## src/rtl/beat_seq_pkg.sv

```systemverilog
// rtl/beat_seq_pkg.sv - shared state encoding, beat constants and defaults for beat_sequencer
package beat_seq_pkg;

  typedef enum logic [2:0] {
    HALT  = 3'd0,
    B1    = 3'd1,
    B2    = 3'd2,
    B3    = 3'd3,
    PAUSE = 3'd4
  } beat_state_t;

  localparam logic [2:0] W_NONE = 3'b000;
  localparam logic [2:0] W_1    = 3'b001;
  localparam logic [2:0] W_2    = 3'b010;
  localparam logic [2:0] W_3    = 3'b100;

  localparam int CNT_W_DEFAULT = 8;

  function automatic logic [2:0] w_of(beat_state_t s);
    case (s)
      B1:      return W_1;
      B2:      return W_2;
      B3:      return W_3;
      default: return W_NONE;
    endcase
  endfunction

endpackage

```

## src/rtl/qd_sync_edge.sv

```systemverilog
// rtl/qd_sync_edge.sv - two-flop QD synchronizer with rising-edge detect on the T3 falling edge
module qd_sync_edge (
  input  logic T3,
  input  logic CLR,
  input  logic QD,
  output logic start
);

  logic qd_s1;
  logic qd_s2;

  always_ff @(negedge T3 or negedge CLR) begin
    if (!CLR) begin
      qd_s1 <= 1'b0;
      qd_s2 <= 1'b0;
    end else begin
      qd_s1 <= QD;
      qd_s2 <= qd_s1;
    end
  end

  assign start = qd_s1 & ~qd_s2;

endmodule

```

## src/rtl/beat_sequencer.sv

```systemverilog
// rtl/beat_sequencer.sv - W[3:1] beat generator with SHORT/LONG/STOP control; BEAT_SEQ_STEP_EN adds single-step PAUSE
module beat_sequencer
  import beat_seq_pkg::*;
#(
  parameter int CNT_W = CNT_W_DEFAULT
) (
  input  logic             T3,
  input  logic             CLR,
  input  logic             QD,
  input  logic             SHORT,
  input  logic             LONG,
  input  logic             STOP,
`ifdef BEAT_SEQ_STEP_EN
  input  logic             STEP,
`endif
  output logic [2:0]       W,
  output logic             RUN,
  output logic [CNT_W-1:0] CYC_CNT
);

  beat_state_t state;
  beat_state_t nxt;
  logic        start;
  logic        cyc_end;
  logic        in_beat;

  qd_sync_edge u_qd_sync_edge (
    .T3    (T3),
    .CLR   (CLR),
    .QD    (QD),
    .start (start)
  );

  assign in_beat = (state == B1) || (state == B2) || (state == B3);

`ifdef BEAT_SEQ_STEP_EN
  logic [1:0] resume;
  logic       go_pause;

  // STOP outranks STEP, so only non-stop beat transitions are parked
  assign go_pause = STEP && !STOP && in_beat;
`endif

  always_comb begin
    nxt     = state;
    cyc_end = 1'b0;
    case (state)
      HALT: if (start) nxt = B1;
      B1: begin
        if (STOP) begin
          nxt     = HALT;
          cyc_end = 1'b1;
        end else if (SHORT) begin
          nxt     = B1;
          cyc_end = 1'b1;
        end else begin
          nxt = B2;
        end
      end
      B2: begin
        if (STOP) begin
          nxt     = HALT;
          cyc_end = 1'b1;
        end else if (LONG) begin
          nxt = B3;
        end else begin
          nxt     = B1;
          cyc_end = 1'b1;
        end
      end
      B3: begin
        nxt     = STOP ? HALT : B1;
        cyc_end = 1'b1;
      end
`ifdef BEAT_SEQ_STEP_EN
      PAUSE: if (start) nxt = beat_state_t'({1'b0, resume});
`endif
      default: nxt = HALT;
    endcase
  end

  always_ff @(negedge T3 or negedge CLR) begin
    if (!CLR) begin
      state   <= HALT;
      W       <= W_NONE;
      RUN     <= 1'b0;
      CYC_CNT <= '0;
`ifdef BEAT_SEQ_STEP_EN
      resume  <= 2'd1;
`endif
    end else begin
      if (cyc_end) CYC_CNT <= CYC_CNT + 1'b1;
`ifdef BEAT_SEQ_STEP_EN
      if (go_pause) begin
        state  <= PAUSE;
        W      <= W_NONE;
        RUN    <= 1'b0;
        resume <= 2'(nxt);
      end else begin
        state <= nxt;
        W     <= w_of(nxt);
        RUN   <= (w_of(nxt) != W_NONE);
        if (STOP && in_beat) resume <= 2'd1;
      end
`else
      state <= nxt;
      W     <= w_of(nxt);
      RUN   <= (w_of(nxt) != W_NONE);
`endif
    end
  end

endmodule

```

## config.mk

```make
export PLATFORM = ihp-sg13g2
export DESIGN_NAME = beat_sequencer
export DESIGN_NICKNAME = d
export VERILOG_FILES = /design/src/rtl/beat_seq_pkg.sv /design/src/rtl/qd_sync_edge.sv /design/src/rtl/beat_sequencer.sv
export SDC_FILE = /design/constraint.sdc
export NUM_CORES = 1
export LEC_CHECK = 0
export ABC_AREA = 1
export BUFFER_PORTS_ARGS = -buffer_cell sg13g2_buf_2
export CORE_AREA = 18 18 81 84
export DETAILED_ROUTE_END_ITERATION = 8
export DIE_AREA = 0 0 99 102
export GPL_TIMING_DRIVEN = 0
export SYNTH_ARGS = -nofsm -noshare
export SYNTH_HDL_FRONTEND = slang
export SYNTH_SLANG_ARGS = --single-unit
export TNS_END_PERCENT = 20
```

## constraint.sdc

```tcl
create_clock -name T3 -period 1 [get_ports T3]
set_input_delay 0.15 -clock T3 [delete_from_list [all_inputs] [get_ports T3]]
set_output_delay 0.15 -clock T3 [all_outputs]
set_load 0.005 [all_outputs]
```

==> results.md, run 1 <==
* GPL Wtd Cong at 0.474
* Core area at 4010 µm²
* Vias at 621
* CP Class: reg -> out
* IO Port Bufs at 17
* Dpl ws at -0.485 ns
* Worst min path class: reg -> reg
* CP Buf/Inv Count at 1
* Die X at 99 µm
* Grt ovf at 0
* Total CTS buffers at 5
* Synth warnings at 1
* DR WL Metal4 at 62 µm
* Kind of end point of the critical path: output port
* DR pass1 iterations at 4
* Antenna-violating nets left at 0
* DR WL Metal3 at 984 µm
* Die footprint at 10100 µm²
* Synthesized Nets at 81
* Multi-input gate area at 490 µm²
* H-Tree Level Count at 2
* CP max stage cell: dfrbpq_2
* Seq/Total Area, Yosys at 59.5%
* TritonCTS clock tree: built
* Metal2 Wirelength at 1570 µm
* Synth area leaders: dfrbpq_1 60%, nand2_1 8.3%, xnor2_1 6.6%, o21ai_1 5.5%, nand3_1 3.4%
* Post-synth top area share at 59.5%
* CP delay by family, top: flip-flops
* Die Ht at 102 µm
* Violated checks: setup timing
* Top layer in use: Metal4
* Worst Path Required at 0.85 ns
* Leakage at 141 nW
* Wire length of the first global-routing pass at 4230 µm
* Clock-pin slew on the worst setup and hold paths at 0.03 ns
* Pwr dens at 1100 nW/µm²
* CP max FO at 2
* Critical-path cell list: buf_2
* Layout cell share with drive strength beyond 1 at 40.0%
* Design Area, Final at 1860 µm²
* Synth Register Bits at 16
* Total track usage at 4.06%
* Clk Latency, worst-skew pair at 0.22 ns
* # rows at 17
* Worst-Margin Slew at 0.217 ns
* Tap cells at 0
* RSZ-0062 raised after global routing: true
* DP HPWL at 1740 µm
* Antenna violations before repair at 0
* Slew headroom at 91.4%
* Worst Setup Slack, final at -0.123 ns
* Post-DR wirelength/cell at 20.1 µm
* Clk buf depth at 2
* Worst hold slack at 0.206 ns
* Synthesis-to-layout area growth at 40.9%
* Nets at 138
* # diodes at 0
* Maximum VDD drop at 0.00870 V
* Final Util at 46.3%
* Syn Inst Count at 75
* Critical Path AT at 0.97 ns
* Post-Route WL at 2620 µm
* Hold Fails Final Rpt at 0
* Starting Density at 32.9%
* Overall power at 0.00205 W
* Post-Syn Area at 1320 µm²
* Synth area leader: dfrbpq_1
* CP max stage delay at 0.18 ns
* Post-Place Cell Area at 1510 µm²
* Post-synth cell types at 16
* Startpoint Class: register
* DR iter-0 viols at 37
* Number of global-route vias before repair at 668
* Fillers at 264
* Max-slew violations at 0
* Register Area at 798 µm²
* Outcome: finished with violations
* Syn Area/Cell at 17.6 µm²
* Max Cap Viol at 0
* Largest net degree at the start of global routing at 9
* Layout Skew at 0.0103 ns
* Hold-fix buffers at CTS at 0
* Post-DR vias/cell at 4.78
* Ports at 18
* Max-fanout violation count at 0
* Drc violations at 0
* Root Buffer: buf_2
* Clk sink count at 16
* Endpoints failing setup at 22
==> final timing paths <==
check | startpoint | to | depth (start not counted) | slack [ns]
setup / recovery | CYC_CNT[1] | CYC_CNT[1] | 1 | -0.12
min in group asynchronous | CLR | CYC_CNT[7] | 1 | 0.61
hold / removal | u_qd_sync_edge.qd_s1 | u_qd_sync_edge.qd_s2 | 0 | 0.21
hold reg to reg | u_qd_sync_edge.qd_s1 | u_qd_sync_edge.qd_s2 | 0 | 0.21
max in group asynchronous | CLR | RUN | 3 | 0.04
setup reg to reg | CYC_CNT[2] | CYC_CNT[7] | 8 | 0
==> metal layers <==
layer   vias to the layer above  track usage [%]
Metal1                      360                -
Metal2                      247             10.9
Metal4                        0                0
Metal5                        -                0
Metal3                       14             5.87
==> final cells by class <==
type | count | share of cell area [%]
Clock buffer | 5 | 2.44
Clock inverter | 16 | 4.69
Inverter | 9 | 4.40
Multi-Input combinational cell | 49 | 26.4
Sequential cell | 16 | 43.0
Timing Repair Buffer | 35 | 19.1
==> where the power goes <==
| part | total, W | internal [W] | switching, W |
|---|---|---|---|
| Clock | 0.000375 | 0.000149 | 0.000226 |
| Sequential | 0.00113 | 0.00109 | 0.0000407 |
| Combinational | 0.000542 | 0.000270 | 0.000272 |
==> cells in the final DEF (no fill, tap or decap) <==
master	n
inv_4	1
buf_1	11
nor3_1	1
buf_16	1
nand2_2	6
xnor2_1	6
nand2b_1	4
dfrbpq_2	8
nor2_2	3
inv_2	1
buf_8	1
buf_2	26
dfrbpq_1	8
inv_8	2
nor3_2	1
inv_1	21
nor2b_1	1
nor2_1	3
xor2_1	1
o21ai_1	8
nand2_1	9
buf_4	1
nand3_1	5
a21oi_2	1
==> cells by family (layout without fill, tap and decap cells) <==
group                     Yosys count  count (layout)  synth area share (%)
AOI/OAI and AO/OA                   9               9                  6.61
xor gates and xnor gates            7               7                  7.71
buffers and inverters              10              65                  5.23
DFF                                16              16                  59.5
and+or+nand+nor                    33              33                  20.9
==> sequential cells by signal, indices dropped and copies added (netlist names) <==
register	cells
W	3
u_qd_sync_edge.qd_s2	1
RUN	1
u_qd_sync_edge.qd_s1	1
state	2
CYC_CNT	8
==> cells in the mapped netlist <==
library cell  count
dfrbpq_1         16
nand2_1          15
o21ai_1           8
inv_1             6
xnor2_1           6
nand3_1           5
nand2b_1          4
nor2_1            4
inv_2             2
inv_4             2
nor2_2            2
a21oi_2           1
nor2b_1           1
nor3_1            1
nor3_2            1
xor2_1            1
==> what timing repair did <==
action,4_1_cts,5_1_grt
pin swaps,2,4
gates resized for setup,23,4
setup buffers,12,3
endpoints found under the setup margin,28,23
==> through the flow <==
stage	instances	TNS [ns]
5_1_grt	130	-2.61
3_5_place_dp	95	-8.45
4_1_cts	127	-2.05
6_report	130	-1.68
3_3_place_gp	92	-4.19
2_1_floorplan	75	-1.33
Power figures use the tool's default switching activity.
==> run 2: changes to the inputs <==
Settings changed: ABC_AREA 1 to default.
==> results.md, run 2 <==
* Endpoints failing setup at 22 (unchanged)
* Syn Inst Count at 57 (-24%)
* Hold Fails Final Rpt at 0 (unchanged)
* GPL Wtd Cong at 0.471 (-0.65%)
* Top Registers: CYC_CNT: 8 flops, W: 3 flops, state: 2 flops
* Final Util at 39.9% (-6.4 points)
* Synth Register Bits at 16 (unchanged)
* Total CTS buffers at 5 (unchanged)
* Synth warnings at 1 (unchanged)
* DR iter-0 viols at 51 (+38%)
* Layout cell share with drive strength beyond 1 at 39.6% (-0.40 points)
* H-Tree Level Count at 2 (unchanged)
* Clk sink count at 16 (unchanged)
* Hold path cells at 0 (unchanged)
* Worst-Margin Slew at 0.190 ns (-0.0264 ns)
* CP Class: in -> reg
* Nets at 109 (-21%)
* Kind of end point of the critical path: register
* Worst min path class: reg -> reg
* Die footprint at 10100 µm² (unchanged)
* Antenna violations before repair at 0 (unchanged)
* Post-Syn Area at 1200 µm² (-9.0%)
* Startpoint Class: primary input
* Grt ovf at 0 (unchanged)
* Hold path start: u_qd_sync_edge.qd_s1
* CP delay by family, top: simple AND/OR/NAND/NOR gates
* Clk Latency, worst-skew pair at 0.22 ns (about the same)
* Synthesis-to-layout area growth at 33.3%
* Post-synth cell types at 18 (+2)
* # diodes at 0 (unchanged)
* # rows at 17 (unchanged)
* Pwr dens at 1180 nW/µm² (+7.5%)
* Leakage at 159 nW (+12%)
* Post-DR vias/cell at 4.99 (+4.5%)
* Outcome: finished with violations
* Leading cell type in the layout, fill and taps excluded: buf_2
* Setup TNS at -2.35 ns (-0.669 ns)
* Post-Route WL at 2180 µm (-17%)
* Max-slew violations at 0 (unchanged)
* DR pass1 iterations at 4 (unchanged)
* Die X at 99 µm (unchanged)
* Violated checks: setup timing
* Root Buffer: buf_2
* Commonest cells after routing, fill and taps aside: 22 x buf_2, 21 x inv_1, 9 x dfrbpq_1, 7 x dfrbpq_2, 6 x xnor2_1
* Total track usage at 3.20% (-0.86 points)
* R2r endpoint: CYC_CNT[6]
* CP Buf/Inv Count at 1 (unchanged)
* IO Port Bufs at 17 (unchanged)
* Worst Setup Slack, final at -0.142 ns (-0.0188 ns)
* Reg-to-reg slack, setup at 0.04 ns (+0.04 ns)
* Synth area leader: dfrbpq_1
* Die Ht at 102 µm (unchanged)
* CP max stage delay at 0.17 ns (about the same)
* Critical Path AT at 0.72 ns (-0.25 ns)
* Critical-path cell list: buf_8 -> or2_2 -> a21oi_2 -> nand3b_1 -> xnor2_1
* Worst Path Required at 0.58 ns (-0.27 ns)
* Most frequent cell after synthesis: dfrbpq_1
* Ports at 18 (unchanged)
* DP HPWL at 1540 µm (-11%)
* Reg2reg path depth at 5 (-3)
* Post-synth top area share at 65.4% (+5.9 points)
* Seq/Total Area, Yosys at 65.4% (+5.9 points)
* Max FFs per register at 8 (unchanged)
* Vias at 504 (-19%)
* Top reg by flops: CYC_CNT
* Core area at 4010 µm² (unchanged)
* Synth top cells by count: 16 x dfrbpq_1, 6 x inv_1, 6 x xnor2_1
* Max-fanout violation count at 0 (unchanged)
* Starting Density at 29.9% (-2.9 points)
* TritonCTS clock tree: built
* Tap cells at 0 (unchanged)
* Post-DR wirelength/cell at 21.6 µm (+7.3%)
* Max Cap Viol at 0 (unchanged)
* Number of global-route vias before repair at 514 (-23%)
* CP max FO at 8 (+6)
* RSZ-0062 raised after global routing: true
* Clock-pin slew on the worst setup and hold paths at 0.03 ns (about the same)
* Syn Area/Cell at 21.0 µm² (+20%)
* Slew headroom at 92.4% (+1.1 points)
* Drc violations at 0 (unchanged)
* Largest net degree at the start of global routing at 9 (unchanged)
* CP max stage cell: a21oi_2
* Worst hold slack at 0.195 ns (-0.0100 ns)
* Maximum VDD drop at 0.00443 V (-49%)
* WHS Endpoint: u_qd_sync_edge.qd_s2
* Synth area leaders: dfrbpq_1 65%, xnor2_1 7.3%, nor2_1 3.0%, inv_1 2.7%, xor2_1 2.4%
* Post-synth top flop: dfrbpq_1
* Wire length of the first global-routing pass at 3370 µm (-20%)
* Reg2reg start: CYC_CNT[0]
* Antenna-violating nets left at 0 (unchanged)
* Clk buf depth at 2 (unchanged)
* Synthesized Nets at 63 (-22%)
* Layout Skew at 0.0176 ns (+0.00723 ns)
* Hold-fix buffers at CTS at 0 (unchanged)
-- run 2: worst max-delay path by stage --
stage                     startpoint                   end  cells after the start
after floorplan                SHORT            CYC_CNT[6]                      4
after detailed placement         CLR  u_qd_sync_edge.qd_s1                      3
after global placement         SHORT            CYC_CNT[6]                      5
after CTS                 CYC_CNT[5]            CYC_CNT[5]                      1
final                          SHORT            CYC_CNT[6]                      5
after global routing      CYC_CNT[0]            CYC_CNT[0]                      1
-- run 2: cell type report --
class	count	area, µm²
Sequential cell	16	797
Clock inverter	16	87.1
Fill cell	255	2410
Clock buffer	5	45.4
Multi-Input combinational cell	35	414
Inverter	5	27.2
Timing Repair Buffer	24	229
-- run 2: through the flow --
stage	worst slack (ns)	instance area (µm²)	cells	power (W)
global placement	-0.341	1380	74	0.00153
finish	-0.142	1600	101	0.00189
detailed placement	-0.414	1390	76	0.00155
floorplan	-0.217	1220	57	0.00138
CTS	-0.144	1560	96	0.00186
global route	-0.183	1600	101	0.00203
-- run 2: metal layers --
| layer | GRT usage (%) | part of all wire (%) | wire length, µm | vias up |
|---|---|---|---|---|
| Metal4 | 0 | 1.4 | 31 | 0 |
| Metal1 | - | - | - | 284 |
| Metal3 | 4.42 | 39 | 855 | 11 |
| Metal2 | 8.84 | 59 | 1290 | 209 |
| Metal5 | 0 | 0 | 0 | - |
-- run 2: logic make-up (layout without fill, tap and decap cells) --
logic type             after synthesis  in the layout  synth area share (%)
AND/OR/NAND/NOR                     23             23                  18.8
flip-flops                          16             16                  65.4
XOR/XNOR                             8              8                  9.68
buffers and inverters                6             50                  2.72
AO/OA/AOI/OAI                        4              4                  3.48
-- run 2: what timing repair did --
| action | 4_1_cts | 5_1_grt |
|---|---|---|
| setup endpoints to repair | 31 | 22 |
| resized for setup | 13 | 0 |
| setup buffers | 0 | 5 |
| pin swaps | 3 | 0 |
-- run 2: power breakdown --
| group | switching [W] | internal, W | total, W |
|---|---|---|---|
| clock | 0.000214 | 0.000149 | 0.000363 |
| combinational | 0.000179 | 0.000192 | 0.000372 |
| sequential | 0.0000614 | 0.00110 | 0.00116 |
| total | 0.000455 | 0.00144 | 0.00189 |
